This design was run with a modified .lib file in place of the original IHP SG13G2 PDK's. Gate delays, capacitances and power were changed (see the excerpt below), so these are not the results of the original IHP SG13G2. The PDK's .lef, .gds and wire RC files are unchanged.

## src/rtl/edge_list_decoder_pkg.sv

```systemverilog
// Shared definitions for the edge-list parsing path.
// Holds the node code width and type, the ASCII constants the parser reacts to,
// and the letter-to-5-bit conversion that the node-index mapper also uses for
// its start/end constants.
package edge_list_decoder_pkg;

    localparam int unsigned NODE_STR_WIDTH = 15;

    typedef logic [NODE_STR_WIDTH-1:0] node_str_t;

    localparam logic [7:0] AsciiA     = 8'h61;
    localparam logic [7:0] AsciiZ     = 8'h7a;
    localparam logic [7:0] AsciiColon = 8'h3a;
    localparam logic [7:0] AsciiSpace = 8'h20;
    localparam logic [7:0] AsciiLf    = 8'h0a;
    localparam logic [7:0] AsciiCr    = 8'h0d;
    localparam logic [7:0] AsciiNul   = 8'h00;

    // 'a'..'z' -> 0..25
    function automatic logic [4:0] letter_to_code(input logic [7:0] c);
        logic [7:0] diff;
        diff = c - AsciiA;
        return diff[4:0];
    endfunction

    function automatic logic is_letter(input logic [7:0] c);
        return (c >= AsciiA) && (c <= AsciiZ);
    endfunction

endpackage

```

## src/rtl/edge_list_decoder.sv

```systemverilog
// Byte-serial parser for "sss: ddd ddd ... ddd<LF>" lines terminated by NUL.
// Emits one src_node_str_valid pulse per line and one edge_str_valid pulse per
// destination; all outputs are registered.
//
// Ports:
//   clk, rst              clock, synchronous active-high reset
//   inbound_byte/_valid   input character stream, no backpressure
//   src_node_str_valid    pulse: src_node_str holds a new source code
//   edge_str_valid        pulse: dst_node_str holds a new destination code
//   src_node_str          current line's source code (3 x 5-bit, 1st char in LSBs)
//   dst_node_str          latest destination code
//   decoding_done_str     sticky, end-of-input reached
//   parse_error           sticky, malformed input
//   edge_cnt              edges emitted, saturating
module edge_list_decoder
    import edge_list_decoder_pkg::*;
#(
    parameter int unsigned EDGE_CNT_WIDTH = 16
) (
    input  logic                      clk,
    input  logic                      rst,
    input  logic [7:0]                inbound_byte,
    input  logic                      inbound_valid,
    output logic                      src_node_str_valid,
    output logic                      edge_str_valid,
    output logic [NODE_STR_WIDTH-1:0] src_node_str,
    output logic [NODE_STR_WIDTH-1:0] dst_node_str,
    output logic                      decoding_done_str,
    output logic                      parse_error,
    output logic [EDGE_CNT_WIDTH-1:0] edge_cnt
);

    typedef enum logic [2:0] {
        StLineStart, StSrc, StColon, StSep, StDst, StDstEnd, StDone, StError
    } state_e;

    state_e                    state_q, state_d;
    logic [1:0]                cnt_q, cnt_d;
    node_str_t                 shift_q, shift_d;
    node_str_t                 src_q, src_d;
    node_str_t                 dst_q, dst_d;
    logic                      src_vld_q, src_vld_d;
    logic                      edge_vld_q, edge_vld_d;
    logic                      done_q, done_d;
    logic                      err_q, err_d;
    logic [EDGE_CNT_WIDTH-1:0] edge_cnt_q, edge_cnt_d;

    logic      letter;
    node_str_t shifted;
    node_str_t first;

    always_comb begin
        letter  = is_letter(inbound_byte);
        // Later chars enter at the top so the 1st char ends up in [4:0].
        shifted = {letter_to_code(inbound_byte), shift_q[NODE_STR_WIDTH-1:5]};
        first   = {letter_to_code(inbound_byte), 10'b0};

        state_d    = state_q;
        cnt_d      = cnt_q;
        shift_d    = shift_q;
        src_d      = src_q;
        dst_d      = dst_q;
        src_vld_d  = 1'b0;
        edge_vld_d = 1'b0;
        done_d     = done_q;
        err_d      = err_q;
        edge_cnt_d = edge_cnt_q;

        if (inbound_valid && (inbound_byte != AsciiCr)) begin
            unique case (state_q)
                StLineStart: begin
                    if (letter) begin
                        shift_d = first;
                        cnt_d   = 2'd1;
                        state_d = StSrc;
                    end else if (inbound_byte == AsciiNul) begin
                        done_d  = 1'b1;
                        state_d = StDone;
                    end else if (inbound_byte != AsciiLf) begin
                        err_d   = 1'b1;
                        state_d = StError;
                    end
                end
                StSrc: begin
                    if (letter) begin
                        shift_d = shifted;
                        if (cnt_q == 2'd2) begin
                            cnt_d   = 2'd0;
                            state_d = StColon;
                        end else begin
                            cnt_d = cnt_q + 2'd1;
                        end
                    end else begin
                        err_d   = 1'b1;
                        state_d = StError;
                    end
                end
                StColon: begin
                    if (inbound_byte == AsciiColon) begin
                        src_d     = shift_q;
                        src_vld_d = 1'b1;
                        state_d   = StSep;
                    end else begin
                        err_d   = 1'b1;
                        state_d = StError;
                    end
                end
                StSep: begin
                    if (inbound_byte == AsciiSpace) begin
                        cnt_d   = 2'd0;
                        state_d = StDst;
                    end else if (inbound_byte == AsciiLf) begin
                        cnt_d   = 2'd0;
                        state_d = StLineStart;
                    end else begin
                        err_d   = 1'b1;
                        state_d = StError;
                    end
                end
                StDst: begin
                    if (letter) begin
                        shift_d = (cnt_q == 2'd0) ? first : shifted;
                        if (cnt_q == 2'd2) begin
                            cnt_d   = 2'd0;
                            state_d = StDstEnd;
                        end else begin
                            cnt_d = cnt_q + 2'd1;
                        end
                    end else begin
                        err_d   = 1'b1;
                        state_d = StError;
                    end
                end
                StDstEnd: begin
                    if ((inbound_byte == AsciiSpace) || (inbound_byte == AsciiLf) ||
                        (inbound_byte == AsciiNul)) begin
                        dst_d      = shift_q;
                        edge_vld_d = 1'b1;
                        cnt_d      = 2'd0;
                        if (edge_cnt_q != '1) begin
                            edge_cnt_d = edge_cnt_q + EDGE_CNT_WIDTH'(1);
                        end
                        if (inbound_byte == AsciiSpace) begin
                            state_d = StDst;
                        end else if (inbound_byte == AsciiLf) begin
                            state_d = StLineStart;
                        end else begin
                            done_d  = 1'b1;
                            state_d = StDone;
                        end
                    end else begin
                        err_d   = 1'b1;
                        state_d = StError;
                    end
                end
                StDone, StError: ;
                default: ;
            endcase
        end
    end

    always_ff @(posedge clk) begin
        if (rst) begin
            state_q    <= StLineStart;
            cnt_q      <= 2'd0;
            shift_q    <= '0;
            src_q      <= '0;
            dst_q      <= '0;
            src_vld_q  <= 1'b0;
            edge_vld_q <= 1'b0;
            done_q     <= 1'b0;
            err_q      <= 1'b0;
            edge_cnt_q <= '0;
        end else begin
            state_q    <= state_d;
            cnt_q      <= cnt_d;
            shift_q    <= shift_d;
            src_q      <= src_d;
            dst_q      <= dst_d;
            src_vld_q  <= src_vld_d;
            edge_vld_q <= edge_vld_d;
            done_q     <= done_d;
            err_q      <= err_d;
            edge_cnt_q <= edge_cnt_d;
        end
    end

    assign src_node_str_valid = src_vld_q;
    assign edge_str_valid     = edge_vld_q;
    assign src_node_str       = src_q;
    assign dst_node_str       = dst_q;
    assign decoding_done_str  = done_q;
    assign parse_error        = err_q;
    assign edge_cnt           = edge_cnt_q;

endmodule

```

## config.mk

```make
export PLATFORM = ihp-sg13g2
export DESIGN_NAME = edge_list_decoder
export DESIGN_NICKNAME = d
export VERILOG_FILES = /design/src/rtl/edge_list_decoder_pkg.sv /design/src/rtl/edge_list_decoder.sv
export SDC_FILE = /design/constraint.sdc
export NUM_CORES = 1
export LEC_CHECK = 0
export BUFFER_PORTS_ARGS = -buffer_cell sg13g2_buf_2
export CAP_MARGIN = 20
export CORE_UTILIZATION = 40
export DETAILED_ROUTE_END_ITERATION = 6
export GPL_TIMING_DRIVEN = 1
export HOLD_SLACK_MARGIN = 0.02
export LIB_FILES = /design/modified/sg13g2_stdcell_typ_1p20V_25C.lib
export PLACE_DENSITY = 0.65
export SYNTH_ARGS = -nofsm -noshare
export SYNTH_HDL_FRONTEND = slang
export SYNTH_SLANG_ARGS = --single-unit
export TNS_END_PERCENT = 30
```

## constraint.sdc

```tcl
create_clock -name clk -period 3.1 [get_ports clk]
set_clock_uncertainty 0.1 [all_clocks]
set_input_delay 0.155 -clock clk [delete_from_list [all_inputs] [get_ports clk]]
set_output_delay 0.155 -clock clk [all_outputs]
set_load 0.02 [all_outputs]
```

## ihp-sg13g2_excerpts/config.mk

```make
# Some lines of ihp-sg13g2/config.mk
# The design's config.mk overrides what is set with ?=.
export DONT_USE_CELLS += \
sg13g2_lgcp_1 \
sg13g2_sighold \
sg13g2_slgcp_1 \
sg13g2_dfrbp_2
export IO_PLACER_V ?= Metal2
export IO_PLACER_H ?= Metal3
export MIN_ROUTING_LAYER    ?= Metal2
export MAX_ROUTING_LAYER    ?= Metal5
```

## ihp-sg13g2_excerpts/tech.lef

```lef
# Some lines of ihp-sg13g2/lef/sg13g2_tech.lef
LAYER Metal2
  TYPE ROUTING ;
  DIRECTION VERTICAL ;
  PITCH 0.48 ;
  WIDTH 0.20 ;
END Metal2
LAYER Metal3
  TYPE ROUTING ;
  DIRECTION HORIZONTAL ;
  PITCH 0.42 ;
  WIDTH 0.20 ;
END Metal3
LAYER Metal4
  TYPE ROUTING ;
  DIRECTION VERTICAL ;
  PITCH 0.48 ;
  WIDTH 0.20 ;
END Metal4
LAYER Metal5
  TYPE ROUTING ;
  DIRECTION HORIZONTAL ;
  PITCH 0.42 ;
  WIDTH 0.20 ;
END Metal5
# Some lines of ihp-sg13g2/lef/sg13g2_stdcell.lef
SITE CoreSite
  CLASS CORE ;
  SIZE 0.48 BY 3.78 ;
END CoreSite
```

## ihp-sg13g2_excerpts/setRC.tcl

```tcl
# Some lines of ihp-sg13g2/setRC.tcl
# Resistance in kohm and capacitance in pF, per um of wire. Final timing uses extracted values instead.
set_layer_rc -layer Metal2 -resistance 2.53519E-03 -capacitance 1.69121E-04
set_layer_rc -layer Metal3 -resistance 1.54329E-03 -capacitance 1.82832E-04
set_layer_rc -layer Metal4 -resistance 6.31424E-04 -capacitance 1.66454E-04
set_layer_rc -layer Metal5 -resistance 6.84051E-04 -capacitance 8.57431E-05
set_wire_rc -signal -resistance 2.07259E-03 -capacitance 1.73072E-04
set_wire_rc -clock -resistance 2.48603E-03 -capacitance 1.44812E-04
```

## ihp-sg13g2_excerpts/modified/cells.lib

```liberty
/* modified .lib (not the original values) */
/* Excerpt of the modified library that the flow read. It holds, for a selection of cell families,
   the type with the most instances after synthesis (run 1). It also covers part of the worst setup
   path after synthesis (run 1). Delay tables are given for some arcs of that path, cut to the rows
   and columns near its slews and loads. Of an arc's conditions, only those that set its delay on
   the path are kept. Further tables are examples, with their first few index points only. Other
   cells, attributes and tables are omitted. */
/* /design/modified/sg13g2_stdcell_typ_1p20V_25C.lib (modified) */
library (sg13g2_stdcell_typ_1p20V_25C) {
  delay_model : table_lookup;
  capacitive_load_unit (1,pf);
  leakage_power_unit : "1pW";
  time_unit : "1ns";
  voltage_unit : "1V";
  nom_voltage : 1.2;
  power_lut_template (POWER_7x7ds1) {
    variable_1 : input_transition_time;
    variable_2 : total_output_net_capacitance;
  }
  lu_table_template (TIMING_DELAY_7x7ds1) {
    variable_1 : input_net_transition;
    variable_2 : total_output_net_capacitance;
  }
  power_lut_template (passive_POWER_7x1ds1) {
    variable_1 : input_transition_time;
  }
  cell (sg13g2_a21oi_1) {
    area : 9.072;
    cell_leakage_power : 248.415;
    pin (Y) {
      direction : "output";
      function : "!((A1*A2)+B1)";
      timing () {
        related_pin : "A1";
        timing_sense : negative_unate;
        timing_type : combinational;
        cell_rise (TIMING_DELAY_7x7ds1) {
          index_1 ("0.0186, 0.0966, 0.174");
          index_2 ("0.001, 0.0234");
          values ( \
            "0.0440956, 0.167981", \
            "0.0682889, 0.198492", \
            "0.0815324, 0.224145" \
          );
        }
      }
      internal_power () {
        related_pin : "B1";
        rise_power (POWER_7x7ds1) {
          index_1 ("0.0186, 0.0966");
          index_2 ("0.001, 0.0234, 0.039");
          values ( \
            "0.00335127, 0.00401991, 0.00395823", \
            "0.00326244, 0.00364802, 0.00371979" \
          );
        }
      }
    }
    pin (A1) {
      direction : "input";
      capacitance : 0.00304406;
    }
    pin (A2) {
      direction : "input";
      capacitance : 0.00307998;
    }
    pin (B1) {
      direction : "input";
      capacitance : 0.00290707;
    }
  }
  cell (sg13g2_and2_1) {
    area : 9.072;
    cell_leakage_power : 265.587;
    pin (X) {
      direction : "output";
      function : "(A*B)";
      timing () {
        related_pin : "A";
        timing_sense : positive_unate;
        timing_type : combinational;
        cell_rise (TIMING_DELAY_7x7ds1) {
          index_1 ("0.0186, 0.0966");
          index_2 ("0.001, 0.0234, 0.039");
          values ( \
            "0.0411044, 0.0837508, 0.110847", \
            "0.0610621, 0.104312, 0.131361" \
          );
        }
      }
    }
    pin (A) {
      direction : "input";
      capacitance : 0.00363586;
    }
    pin (B) {
      direction : "input";
      capacitance : 0.00362665;
    }
  }
  cell (sg13g2_buf_1) {
    area : 7.2576;
    cell_leakage_power : 154.444;
    pin (X) {
      direction : "output";
      function : "A";
    }
    pin (A) {
      direction : "input";
      capacitance : 0.00298767;
    }
  }
  cell (sg13g2_buf_2) {
    area : 9.072;
    pin (X) {
      direction : "output";
      function : "A";
      timing () {
        related_pin : "A";
        timing_sense : positive_unate;
        timing_type : combinational;
        cell_fall (TIMING_DELAY_7x7ds1) {
          index_1 ("0.0186, 0.0966");
          index_2 ("0.001, 0.0468");
          values ( \
            "0.0378496, 0.0759922", \
            "0.0603438, 0.0992924" \
          );
        }
      }
    }
    pin (A) {
      direction : "input";
      capacitance : 0.00345742;
    }
  }
  cell (sg13g2_dfrbpq_1) {
    area : 48.9888;
    cell_leakage_power : 1118.03;
    pin (Q) {
      direction : "output";
      function : "IQ";
      timing () {
        related_pin : "CLK";
        timing_sense : non_unate;
        timing_type : rising_edge;
        cell_rise (TIMING_DELAY_7x7ds1) {
          index_1 ("0.0186, 0.0966, 0.174");
          index_2 ("0.001, 0.0234, 0.039");
          values ( \
            "0.12036, 0.170598, 0.203951", \
            "0.14929, 0.199971, 0.233413", \
            "0.169055, 0.219643, 0.253077" \
          );
        }
      }
    }
    pin (CLK) {
      direction : "input";
      capacitance : 0.00304665;
      internal_power () {
        rise_power (passive_POWER_7x1ds1) {
          index_1 ("0.0186, 0.0966");
          values ( \
            "0.0143608, 0.0138587" \
          );
        }
      }
    }
    pin (D) {
      direction : "input";
      capacitance : 0.00156158;
    }
    pin (RESET_B) {
      direction : "input";
      capacitance : 0.00559533;
    }
    ff (IQ,IQN) {
      clear : "RESET_B'";
      clocked_on : "CLK";
      next_state : "D";
    }
  }
  cell (sg13g2_inv_1) {
    area : 5.4432;
    cell_leakage_power : 117.186;
    pin (Y) {
      direction : "output";
      function : "!(A)";
      timing () {
        related_pin : "A";
        timing_sense : negative_unate;
        timing_type : combinational;
        cell_rise (TIMING_DELAY_7x7ds1) {
          index_1 ("0.0186, 0.0966, 0.174");
          index_2 ("0.001, 0.0234, 0.039");
          values ( \
            "0.0160405, 0.0662196, 0.0999469", \
            "0.0310701, 0.0993556, 0.134427", \
            "0.0385783, 0.125603, 0.164765" \
          );
        }
      }
    }
    pin (A) {
      direction : "input";
      capacitance : 0.00301082;
    }
  }
  cell (sg13g2_mux2_1) {
    area : 18.144;
    cell_leakage_power : 682.359;
    pin (X) {
      direction : "output";
      function : "(!S*A0)+(S*A1)";
      timing () {
        related_pin : "S";
        timing_sense : negative_unate;
        timing_type : combinational;
        when : "(A0 * !A1)";
        cell_fall (TIMING_DELAY_7x7ds1) {
          index_1 ("0.0186, 0.0966");
          index_2 ("0.001, 0.0234");
          values ( \
            "0.113658, 0.167841", \
            "0.141033, 0.195158" \
          );
        }
      }
    }
    pin (A0) {
      direction : "input";
      capacitance : 0.00272494;
    }
    pin (A1) {
      direction : "input";
      capacitance : 0.00282692;
    }
    pin (S) {
      direction : "input";
      capacitance : 0.0049493;
    }
  }
  cell (sg13g2_nand2_1) {
    area : 7.2576;
    cell_leakage_power : 227.488;
    pin (Y) {
      direction : "output";
      function : "!(A*B)";
      internal_power () {
        related_pin : "B";
        rise_power (POWER_7x7ds1) {
          index_1 ("0.0186, 0.0966");
          index_2 ("0.001, 0.0234");
          values ( \
            "0.00230178, 0.00247588", \
            "0.00212177, 0.00231524" \
          );
        }
      }
    }
    pin (A) {
      direction : "input";
      capacitance : 0.00297251;
    }
    pin (B) {
      direction : "input";
      capacitance : 0.00306746;
    }
  }
  cell (sg13g2_nand4_1) {
    area : 10.8864;
    pin (Y) {
      direction : "output";
      function : "!(A*B*C*D)";
      timing () {
        related_pin : "C";
        timing_sense : negative_unate;
        timing_type : combinational;
        cell_fall (TIMING_DELAY_7x7ds1) {
          index_1 ("0.0966, 0.174, 0.3294");
          index_2 ("0.001, 0.0234, 0.039");
          values ( \
            "0.0775816, 0.212455, 0.303419", \
            "0.0908446, 0.231746, 0.323223", \
            "0.110435, 0.266393, 0.360791" \
          );
        }
      }
    }
    pin (A) {
      direction : "input";
      capacitance : 0.00295716;
    }
    pin (B) {
      direction : "input";
      capacitance : 0.00310065;
    }
    pin (C) {
      direction : "input";
      capacitance : 0.00311994;
    }
    pin (D) {
      direction : "input";
      capacitance : 0.00308932;
    }
  }
  cell (sg13g2_nor2_1) {
    area : 7.2576;
    cell_leakage_power : 161.701;
    pin (Y) {
      direction : "output";
      function : "!(A+B)";
    }
    pin (A) {
      direction : "input";
      capacitance : 0.00456102;
    }
    pin (B) {
      direction : "input";
      capacitance : 0.00437859;
    }
  }
  cell (sg13g2_nor4_2) {
    area : 21.7728;
    pin (Y) {
      direction : "output";
      function : "!(A+B+C+D)";
      timing () {
        related_pin : "D";
        timing_sense : negative_unate;
        timing_type : combinational;
        cell_rise (TIMING_DELAY_7x7ds1) {
          index_1 ("0.0186, 0.0966, 0.174");
          index_2 ("0.001, 0.0468");
          values ( \
            "0.0498127, 0.271931", \
            "0.0692298, 0.292425", \
            "0.083528, 0.314269" \
          );
        }
      }
    }
    pin (A) {
      direction : "input";
      capacitance : 0.00863832;
    }
    pin (B) {
      direction : "input";
      capacitance : 0.00857574;
    }
    pin (C) {
      direction : "input";
      capacitance : 0.00850809;
    }
    pin (D) {
      direction : "input";
      capacitance : 0.00830096;
    }
  }
  cell (sg13g2_o21ai_1) {
    area : 9.072;
    cell_leakage_power : 284.94;
    pin (Y) {
      direction : "output";
      function : "!((A1+A2)*B1)";
      timing () {
        related_pin : "A1";
        timing_sense : negative_unate;
        timing_type : combinational;
        cell_rise (TIMING_DELAY_7x7ds1) {
          index_1 ("0.0186, 0.0966");
          index_2 ("0.001, 0.0234, 0.039");
          values ( \
            "0.0494627, 0.165484, 0.244928", \
            "0.0705577, 0.189464, 0.269117" \
          );
        }
      }
    }
    pin (A1) {
      direction : "input";
      capacitance : 0.00465274;
    }
    pin (A2) {
      direction : "input";
      capacitance : 0.00461003;
    }
    pin (B1) {
      direction : "input";
      capacitance : 0.00442929;
    }
  }
  cell (sg13g2_or2_1) {
    area : 9.072;
    pin (X) {
      direction : "output";
      function : "(A+B)";
      timing () {
        related_pin : "A";
        timing_sense : positive_unate;
        timing_type : combinational;
        cell_fall (TIMING_DELAY_7x7ds1) {
          index_1 ("0.0186, 0.0966, 0.174");
          index_2 ("0.001, 0.0234, 0.039");
          values ( \
            "0.062128, 0.105442, 0.129581", \
            "0.081799, 0.125664, 0.149824", \
            "0.0955387, 0.140531, 0.164877" \
          );
        }
      }
    }
    pin (A) {
      direction : "input";
      capacitance : 0.0033575;
    }
    pin (B) {
      direction : "input";
      capacitance : 0.00312408;
    }
  }
  cell (sg13g2_or3_1) {
    area : 12.7008;
    cell_leakage_power : 226.777;
    pin (X) {
      direction : "output";
      function : "(A+B+C)";
    }
    pin (A) {
      direction : "input";
      capacitance : 0.00352815;
    }
    pin (B) {
      direction : "input";
      capacitance : 0.00343758;
    }
    pin (C) {
      direction : "input";
      capacitance : 0.00326819;
    }
  }
  cell (sg13g2_tiehi) {
    area : 7.2576;
    cell_leakage_power : 88.2605;
    pin (L_HI) {
      direction : "output";
      function : "1";
    }
  }
  cell (sg13g2_xnor2_1) {
    area : 14.5152;
    cell_leakage_power : 272.674;
    pin (Y) {
      direction : "output";
      function : "!(A^B)";
      timing () {
        related_pin : "A";
        timing_sense : non_unate;
        timing_type : combinational;
        cell_rise (TIMING_DELAY_7x7ds1) {
          index_1 ("0.0186, 0.0966, 0.174");
          index_2 ("0.001, 0.0234");
          values ( \
            "0.0315497, 0.108121", \
            "0.0475239, 0.126778", \
            "0.0574474, 0.142893" \
          );
        }
      }
    }
    pin (A) {
      direction : "input";
      capacitance : 0.00567801;
    }
    pin (B) {
      direction : "input";
      capacitance : 0.00513919;
    }
  }
}
```

# results with the modified .lib
### Use of the excerpt's cells after synthesis (run 1)

Instances and area:

| library cell | count | area (sq um) |
|---|---|---|
| nand2_1 | 88 | 638.7 |
| dfrbpq_1 | 70 | 3429.2 |
| a21oi_1 | 56 | 508.0 |
| nor2_1 | 28 | 203.2 |
| buf_1 | 18 | 130.6 |
| o21ai_1 | 16 | 145.2 |
| nand4_1 | 14 | 152.4 |
| inv_1 | 14 | 76.2 |
| and2_1 | 9 | 81.6 |
| mux2_1 | 6 | 108.9 |
| buf_2 | 6 | 54.4 |
| xnor2_1 | 4 | 58.1 |
| nor4_2 | 3 | 65.3 |
| or3_1 | 2 | 25.4 |
| or2_1 | 2 | 18.1 |
| tiehi | 1 | 7.3 |
| types not in the excerpt (16) | 89 | 1003.3 |
| total | 426 | 6705.9 |

### Slew, load and delay along the worst setup path after synthesis (run 1)

OpenSTA, ideal clock, no wires.

| start of the path | value |
|---|---|
| path type | input-to-reg |
| arrival at the input port | 0.1550 ns |

Arcs:

| library cell | pins | transitions | input slew (ns) | load capacitance (pF) | cell delay (ns) |
|---|---|---|---|---|---|
| or2_1 | A to X | fall to fall | 0.0000 | 0.0171 | 0.0885 |
| nor4_2 | D to Y | fall to rise | 0.0458 | 0.0227 | 0.1619 |
| nand4_1 | C to Y | rise to fall | 0.1989 | 0.0165 | 0.1933 |
| or2_1 | A to X | fall to fall | 0.1642 | 0.0034 | 0.0986 |
| buf_2 | A to X | fall to fall | 0.0212 | 0.0227 | 0.0567 |
| nor3_1 | B to Y | fall to rise | 0.0292 | 0.0050 | 0.0882 |
| mux2_1 | S to X | rise to fall | 0.0938 | 0.0016 | 0.1414 |

| end of the path | value |
|---|---|
| arrival time | 0.9835 ns |
| data required time | 2.9077 ns |
| setup slack | 1.9242 ns |

# results with the modified .lib
==> results of run 1 <==
-- Yosys cell counts --
master,instances
a21oi_1,56
a22oi_1,2
a221oi_1,6
buf_1,18
nor3_1,14
nor2_1,28
buf_16,1
or2_2,1
nand3_1,23
nand4_1,14
buf_8,1
nand2b_1,6
nor3_2,1
mux2_1,6
dfrbpq_1,70
nand2_1,88
o21ai_1,16
xnor2_1,4
and4_1,7
or3_1,2
and3_1,5
nor4_2,3
inv_1,14
tiehi,1
or2_1,2
and2_1,9
nor2b_1,8
nor4_1,3
buf_2,6
a21o_1,5
nand2_2,1
nand3b_1,5
-- worst max-delay path: cells and delay by family --
family                 cells  cell delay, ps
AO/OA/AOI/OAI              1              70
buffers and inverters      4             390
AND/OR/NAND/NOR            4             770
-- per-stage QoR --
step	cells	cell area, um2	hold WS [ps]
after floorplan	495	7210	120
after CTS	588	8180	49.1
after detailed placement	560	7720	124
after global routing	588	8180	35.4
final	588	8180	53.0
after global placement	560	7720	122
-- placed cells by master, fill, tap and decap left out --
| master | count |
|---|---|
| a21o_1 | 5 |
| a21oi_1 | 56 |
| a221oi_1 | 6 |
| a22oi_1 | 2 |
| and2_1 | 9 |
| and3_1 | 5 |
| and4_1 | 7 |
| buf_1 | 31 |
| buf_2 | 60 |
| buf_4 | 1 |
| buf_8 | 16 |
| dfrbpq_1 | 70 |
| dlygate4sd3_1 | 1 |
| inv_1 | 24 |
| mux2_1 | 6 |
| nand2_1 | 88 |
| nand2_2 | 1 |
| nand2b_1 | 6 |
| nand3_1 | 23 |
| nand3b_1 | 5 |
| nand4_1 | 14 |
| nor2_1 | 28 |
| nor2b_1 | 8 |
| nor3_1 | 14 |
| nor3_2 | 1 |
| nor4_1 | 3 |
| nor4_2 | 3 |
| o21ai_1 | 16 |
| or2_1 | 2 |
| or2_2 | 1 |
| or3_1 | 2 |
| tiehi | 70 |
| xnor2_1 | 4 |
-- area by class of cell --
class,instances,area [um2],area share
Clock buffer,17,392,0.0479
Clock inverter,10,54.4,0.00665
Inverter,14,76.2,0.00931
Multi-Input combinational cell,315,2940,0.359
Sequential cell,70,3430,0.419
Tie cell,70,508,0.0621
Timing Repair Buffer,92,786,0.0960
-- final timing paths --
kind                           startpoint                       endpoint  slack (ps)  depth (start not counted)
max                       inbound_byte[0]  dst_node_str[10]$_SDFFE_PP0P_        1730                          9
min                         inbound_valid      edge_str_valid$_SDFF_PP0_          50                          3
min reg2reg  dst_node_str[2]$_SDFFE_PP0P_   dst_node_str[2]$_SDFFE_PP0P_         130                          2
max reg2reg      edge_cnt[0]$_SDFFE_PP0P_      edge_cnt[14]$_SDFFE_PP0P_        1810                          6
-- per-layer routing --
metal / up-vias / part of all wire
Metal3: 72 / 0.42
Metal2: 1489 / 0.55
Metal5: - / 0
Metal4: 0 / 0.026
Metal1: 1772 / -
-- cells by family after synthesis --
logic type / count (synthesis) / synth area share
multiplexers: 6 / 0.0162
other: 1 / 0.00108
AND/OR/NAND/NOR: 220 / 0.290
XOR/XNOR: 4 / 0.00866
buffers and inverters: 40 / 0.0492
AO/OA/AOI/OAI: 85 / 0.123
flip-flops: 70 / 0.511
-- report_power, final --
group	internal (mW)	switching, mW
clock	0.474	0.283
combinational	0.0365	0.0707
sequential	1.61	0.00653
total	2.12	0.361
-- sequential cells by signal, summed over array words and instances (netlist names) --
signal / cells
decoding_done_str: 1
cnt_q: 2
shift_q: 15
src_node_str_valid: 1
edge_cnt: 16
state_q: 3
dst_node_str: 15
edge_str_valid: 1
src_node_str: 15
parse_error: 1
-- what timing repair did --
item | 4_1_cts | 5_1_grt
hold endpoints to repair | 3 | 0
hold buffers | 1 | 0
endpoints found under the setup margin | 0 | 0
==> flow_summary.toml, run 1 <==
[routing]
first_pass_iters = 4
routed_wl_mm = 13.0
viasPerCell = 5.67
wl_per_cell_um = 22.1
wl_metal2_mm = 7.22
postRouteAntennaNets = 0
num_vias = 3333
wl_metal4_um = 333
drt-initial-drc-count = 225
route.metal3.wl_mm = 5.47
drc = 0

[placed_design]
post-dp-hpwl_mm = 10.2
dp_slack_ps = 1520
io_buffers = 60
globalplace.congestion = 0.489

[clocking]
cts_made_buffers = 17
cts_resized = 0
clk_pin_slew_ps = 20
clock_latency_ps = 220
cts_post_setup_buffers_inserted = 0
clock-sinks = 70
root_buffer = "buf_4"
cts_tree = "built"
htree_num_levels = 4
clockBufferDepth = 2

[synth]
synth_area_leader_cell = "dfrbpq_1"
synth_top_area_frac = 0.511
synth_seq_cells = 70
syn-instance-count = 426
synth-seq-area-share = 0.511
synth.area.top_cells = "dfrbpq_1 (51%), nand2_1 (9.5%), a21oi_1 (7.6%), nand3_1 (3.1%), nor2_1 (3.0%)"
yosysWarnings = 1
avgSynthCellArea_um2 = 15.7
synth_cell_type_count = 32
synth_area_um2 = 6710

[sta]
slew_viol_final = 0
finalSetupViolCount = 0
tightest_slew_ps = 332
fmax_mhz = 731
hold_viol_final = 0
rsz0062_at_grt = "false"
min_period_over_period = 0.441
worst_slew_margin_rel = 0.868
setup_slack_ps = 1730
finalSetupTns_ps = 0
finalCriticalPeriod_ps = 1370
drv_fanout = 1

[floorplanning]
row_count = 33
design.core.area_um2 = 16100
ioPinCount = 61
start_util = 0.416
die_y_um = 164
die-width_um = 164
taps = 0
die_area_um2 = 27100

[setup_path]
critPathSlowestCell = "nor4_2"
cp_data_arrival_time_ps = 1390
crit_type = "input pin to flip-flop"
worstPathCellList = "buf_2 > buf_1 > nor4_2 > nand4_1 > nor2_1 > buf_1 > buf_1 > nand2_1 > a21oi_1"
crit_top_cell = "buf_1"
path_max_fanout = 8
required_ps = 3120
start_kind = "input pin"
critPathCaptureType = "flip-flop"
max_stage_delay_ps = 270

[finish]
final_nets = 591
area_delta_synth_final_pct = 22.1
final_core_util = 0.508
drive_above_1_share = 0.141
antenna_cells = 0
final.fill_count = 977

[global_route]
grt_pass1_wl_mm = 21.1
grtUsagemetal4 = 0
antenna_found_initial = 0
use_metal3 = 0.103
overflow = 0
metal2_usage = 0.181
grt_start_max_net_pins = 17
grt.busiest_layer = "Metal2"
grtUsageTotal = 0.0688
grt_pass1_vias = 3338

[status]
status = "complete, but fails checks"
failed_checks = "fanout limit"

[power]
peakVddDrop_mv = 9.28
p_per_area_nw_per_um2 = 303
p_total_mw = 2.48
p_leak_nw = 834

[run]
cap_viol_max_count = 0

[min_path]
hold_path_class = "input pin to flip-flop"
Power figures use the tool's default switching activity.
==> run 2: changes to the inputs <==
clock period = 1.3 ns   (was 3.1 ns; I/O delays follow)
# results with the modified .lib
==> flow_summary.toml, run 2 (same netlist as run 1, synthesis figures left out) <==
[sta]
finalCriticalPeriod_ps = 1230
hold_viol_final = 0
tightest_slew_ps = 269
min_period_over_period = 0.944
slew_viol_final = 0
finalSetupTns_ps = 0
finalSetupViolCount = 0
rsz0062_at_grt = "false"
drv_fanout = 1
worst_slew_margin_rel = 0.893
fmax_mhz = 815
setup_slack_ps = 73.0

[status]
failed_checks = "fanout limit"
status = "complete, but fails checks"

[clocking]
cts_tree = "built"
root_buffer = "buf_4"
cts_resized = 0
htree_num_levels = 4
clockBufferDepth = 2
clk_pin_slew_ps = 20
clock-sinks = 70
clock_latency_ps = 220
cts_made_buffers = 17

[setup_path]
critPathCaptureType = "flip-flop"
regToRegSetupSlack_ps = 70
crit_type = "flip-flop to flip-flop"
required_ps = 1330
path_max_fanout = 8
worstPathCellList = "inv_1 > nor2_1 > o21ai_1 > a221oi_1 > nand4_1 > a21oi_1"
r2r_start = "state_q[1]$_SDFFE_PP0P_"
start_kind = "flip-flop"
reg2reg_depth = 6
critPathSlowestCell = "a221oi_1"
r2r_end = "cnt_q[0]$_SDFFE_PP0P_"
cp_data_arrival_time_ps = 1250
max_stage_delay_ps = 270

[global_route]
grt_start_max_net_pins = 17
grtUsageTotal = 0.0692
grt_pass1_vias = 3458
grt_pass1_wl_mm = 21.5
overflow = 0
antenna_found_initial = 0

[finish]
area_delta_synth_final_pct = 24.8
final_nets = 611
largest_reg_flops = 16
final_core_util = 0.520
final.fill_count = 965
layout_commonest_cell = "nand2_1"
antenna_cells = 0
layout_common_cells = "nand2_1 (88), dfrbpq_1 (70), tiehi (70)"
drive_above_1_share = 0.146

[routing]
first_pass_iters = 4
num_vias = 3419
viasPerCell = 5.62
route.metal3.wl_mm = 5.55
topRoutingLayerUsed = "Metal4"
wl_metal2_mm = 7.15
postRouteAntennaNets = 0
wl_metal4_um = 444
drc = 0
drt-initial-drc-count = 235
wl_per_cell_um = 21.6
routed_wl_mm = 13.1

[power]
switchingPower_uw = 859
peakVddDrop_mv = 8.31
p_per_area_nw_per_um2 = 707
intPower_mw = 5.06
pwr-share-seq = 0.650
swShare = 0.145
p_leak_nw = 822
clkPwrFrac = 0.305
comb_power_share = 0.045

[floorplanning]
start_util = 0.416
taps = 0
die_y_um = 164
design.core.area_um2 = 16100
ioPinCount = 61
row_count = 33
die_area_um2 = 27100
die-width_um = 164

[min_path]
worst_hold_path.endpoint = "shift_q[14]$_SDFFE_PP0P_"
hold_path_class = "input pin to flip-flop"
hp-start = "inbound_byte[3]"
hold_depth = 6

[placed_design]
post-dp-hpwl_mm = 10.5
globalplace.congestion = 0.487
dp_slack_ps = 34.5
io_buffers = 60

[run]
cap_viol_max_count = 0
## run 2: cell types whose count changed in the layout (fill, tap and decap cells not counted)
cell / previous run / this run
dlygate4sd3_1: 1 / 4
buf_1: 31 / 42
buf_2: 60 / 66
## run 2: worst max-delay path by stage
stage | start | to | slack (ps)
after CTS | inbound_byte[0] | cnt_q[0]$_SDFFE_PP0P_ | 50
final | state_q[1]$_SDFFE_PP0P_ | cnt_q[0]$_SDFFE_PP0P_ | 70
after global routing | state_q[1]$_SDFFE_PP0P_ | cnt_q[0]$_SDFFE_PP0P_ | 5
after detailed placement | inbound_byte[2] | cnt_q[0]$_SDFFE_PP0P_ | 30
after global placement | inbound_byte[2] | cnt_q[0]$_SDFFE_PP0P_ | 60
after floorplan | edge_cnt[0]$_SDFFE_PP0P_ | edge_cnt[14]$_SDFFE_PP0P_ | 140
## run 2: final cells by class
class / count / area, um2 / share of cell area
tie: 70 / 508 / 0.0607
multi-input combinational: 315 / 2940 / 0.351
inverter: 14 / 76.2 / 0.00911
clock inverter: 10 / 54.4 / 0.00650
clock buffer: 17 / 392 / 0.0468
sequential: 70 / 3430 / 0.410
timing repair buffer: 112 / 969 / 0.116
## run 2: metal layers
| layer | vias up | global-route usage |
|---|---|---|
| Metal1 | 1807 | - |
| Metal5 | - | 0 |
| Metal2 | 1536 | 0.181 |
| Metal3 | 76 | 0.103 |
| Metal4 | 0 | 0.00220 |
## run 2: power groups by stage
| stage | registers, mW | clock network, mW | logic [mW] |
|---|---|---|---|
| floorplan | 3.86 | 0 | 0.193 |
| global placement | 3.87 | 0 | 0.248 |
| detailed placement | 3.87 | 0 | 0.251 |
| CTS | 3.84 | 1.83 | 0.261 |
| global route | 3.84 | 1.93 | 0.299 |
| finish | 3.84 | 1.80 | 0.267 |
## run 2: stage by stage
step / hold slack (ps) / power (mW) / area (um2) / instances
after floorplan: 91.2 / 4.05 / 7210 / 495
after global placement: 87.5 / 4.12 / 7850 / 576
after detailed placement: 92.4 / 4.12 / 7850 / 576
after CTS: 34.4 / 5.94 / 8360 / 607
after global routing: 38.7 / 6.08 / 8370 / 608
final: 41.5 / 5.92 / 8370 / 608
## run 2: worst max-delay path, delay by kind of cell (launching register included)
| family | cells | cell delay [ps] |
|---|---|---|
| AO/OA/AOI/OAI | 3 | 420 |
| buffers and inverters | 1 | 120 |
| flip-flops | 1 | 200 |
| AND/OR/NAND/NOR | 2 | 290 |
## run 2: timing repair
| action | 4_1_cts | 5_1_grt |
|---|---|---|
| endpoints found under the hold margin | 12 | 0 |
| setup buffers | 0 | 1 |
| hold buffers | 4 | 0 |
| setup endpoints to repair | 0 | 3 |
==> run 3: changes to the inputs <==
PLACE_DENSITY = 0.68   (was 0.65)
clock period = 1 ns   (was 1.3 ns; I/O delays follow)
# results with the modified .lib
==> flow_summary.toml, run 3 (same netlist as run 1, synthesis figures left out) <==
[finish]
layoutNonFillerInstCount = 685
layout_commonest_cell = "buf_1"
layout_common_cells = "buf_1 (93), nand2_1 (86), buf_2 (79)"
largest_reg_flops = 16
antenna_cells = 0
final_nets = 683
drive_above_1_share = 0.207
area_delta_synth_final_pct = 37.4
final_core_util = 0.572

[floorplanning]
row_count = 33
design.core.area_um2 = 16100
die_area_um2 = 27100
ioPinCount = 61
taps = 0
die-width_um = 164
die_y_um = 164
start_util = 0.416

[clocking]
clock-sinks = 70
cts_made_buffers = 17
htree_num_levels = 4
clock_latency_ps = 220
cts_tree = "built"
root_buffer = "buf_4"
clockBufferDepth = 2
clk_pin_slew_ps = 20

[global_route]
grt_start_max_net_pins = 17
antenna_found_initial = 0
grtUsageTotal = 0.0733
grt_pass1_vias = 3767
overflow = 0
grt_pass1_wl_mm = 23.0

[sta]
rsz0062_at_grt = "true"
fmax_mhz = 1020
worst_slew_margin_rel = 0.920
finalCriticalPeriod_ps = 978
tightest_slew_ps = 201
finalSetupTns_ps = 0
drv_fanout = 1
min_period_over_period = 0.978
hold_viol_final = 0
finalSetupViolCount = 0
slew_viol_final = 0

[placed_design]
globalplace.congestion = 0.470
post-dp-hpwl_mm = 11.0
dp_cells = 642
io_buffers = 60

[setup_path]
critPathLaunch = "state_q[2]$_SDFFE_PP0P_"
path_max_fanout = 6
cp_data_arrival_time_ps = 990
start_kind = "flip-flop"
crit_type = "flip-flop to flip-flop"
required_ps = 1010
r2r_start = "state_q[2]$_SDFFE_PP0P_"
critPathCaptureType = "flip-flop"

[run]
cap_viol_max_count = 0

[status]
failed_checks = "fanout limit"
status = "complete, but fails checks"

[power]
swShare = 0.149
p_leak_nw = 762
peakVddDrop_mv = 10.2
switchingPower_mw = 1.18
pwr-share-seq = 0.635
intPower_mw = 6.70
clkPwrFrac = 0.309
p_per_area_nw_per_um2 = 855
comb_power_share = 0.055
p_total_mw = 7.88

[routing]
drt-initial-drc-count = 236
num_vias = 3723
first_pass_iters = 4
viasPerCell = 5.44
postRouteAntennaNets = 0
wl_per_cell_um = 20.9
drc = 0
routed_wl_mm = 14.3

[min_path]
hp-start = "rst"
hold_path_class = "input pin to flip-flop"
[run 3: final timing paths]
kind	cells after the start	endpoint	slack (ps)
hold reg to reg	2	dst_node_str[8]$_SDFFE_PP0P_	130
hold / removal	3	edge_cnt[11]$_SDFFE_PP0P_	70
setup reg to reg	7	state_q[2]$_SDFFE_PP0P_	20
setup / recovery	7	state_q[2]$_SDFFE_PP0P_	20
[run 3: timing repair]
action / 4_1_cts / 5_1_grt
gates cloned: 0 / 0
endpoints found under the hold margin: 9 / 0
setup buffers: 0 / 7
endpoints found under the setup margin: 12 / 43
resized for setup: 2 / 23
pin swaps: 1 / 24
hold buffers: 4 / 0
[run 3: power groups by stage]
stage               registers, mW  clock network (mW)  logic [mW]
finish                       5.01                2.44       0.437
global placement             5.03                   0       0.389
CTS                          5.00                2.48       0.410
detailed placement           5.03                   0       0.397
global route                 5.01                2.60       0.480
floorplan                    5.02                   0       0.250
[run 3: metrics by stage]
step / area (um2) / worst slack [ps] / hold WS, ps
after floorplan: 7220 / -102 / 76.2
after global placement: 8520 / -84.3 / 61.0
after detailed placement: 8520 / -114 / 63.8
after CTS: 9070 / 7.66 / 52.3
after global routing: 9210 / -38.1 / 57.7
final: 9210 / 22.0 / 65.6
[run 3: layout make-up]
type	instances	area, um2
inverters	14	79.8
tie cells	70	508
fillers	921	6890
clock inverters	10	54.4
clock buffers	22	428
repair buffers	184	1680
multi-input cells	315	3010
flip-flops and latches	70	3450
[run 3: routing by layer]
| metal | wire length [um] | track usage |
|---|---|---|
| Metal5 | 0 | 0 |
| Metal4 | 554 | 0.00203 |
| Metal3 | 5760 | 0.106 |
| Metal2 | 7980 | 0.195 |
[run 3: critical path, cell delays in order, from the launching register on]
cell	delay (ps)
dfrbpq_2	180
nor2_2	40
nand2_2	20
o21ai_1	60
a221oi_1	170
buf_2	90
nand3_1	60
a221oi_1	140
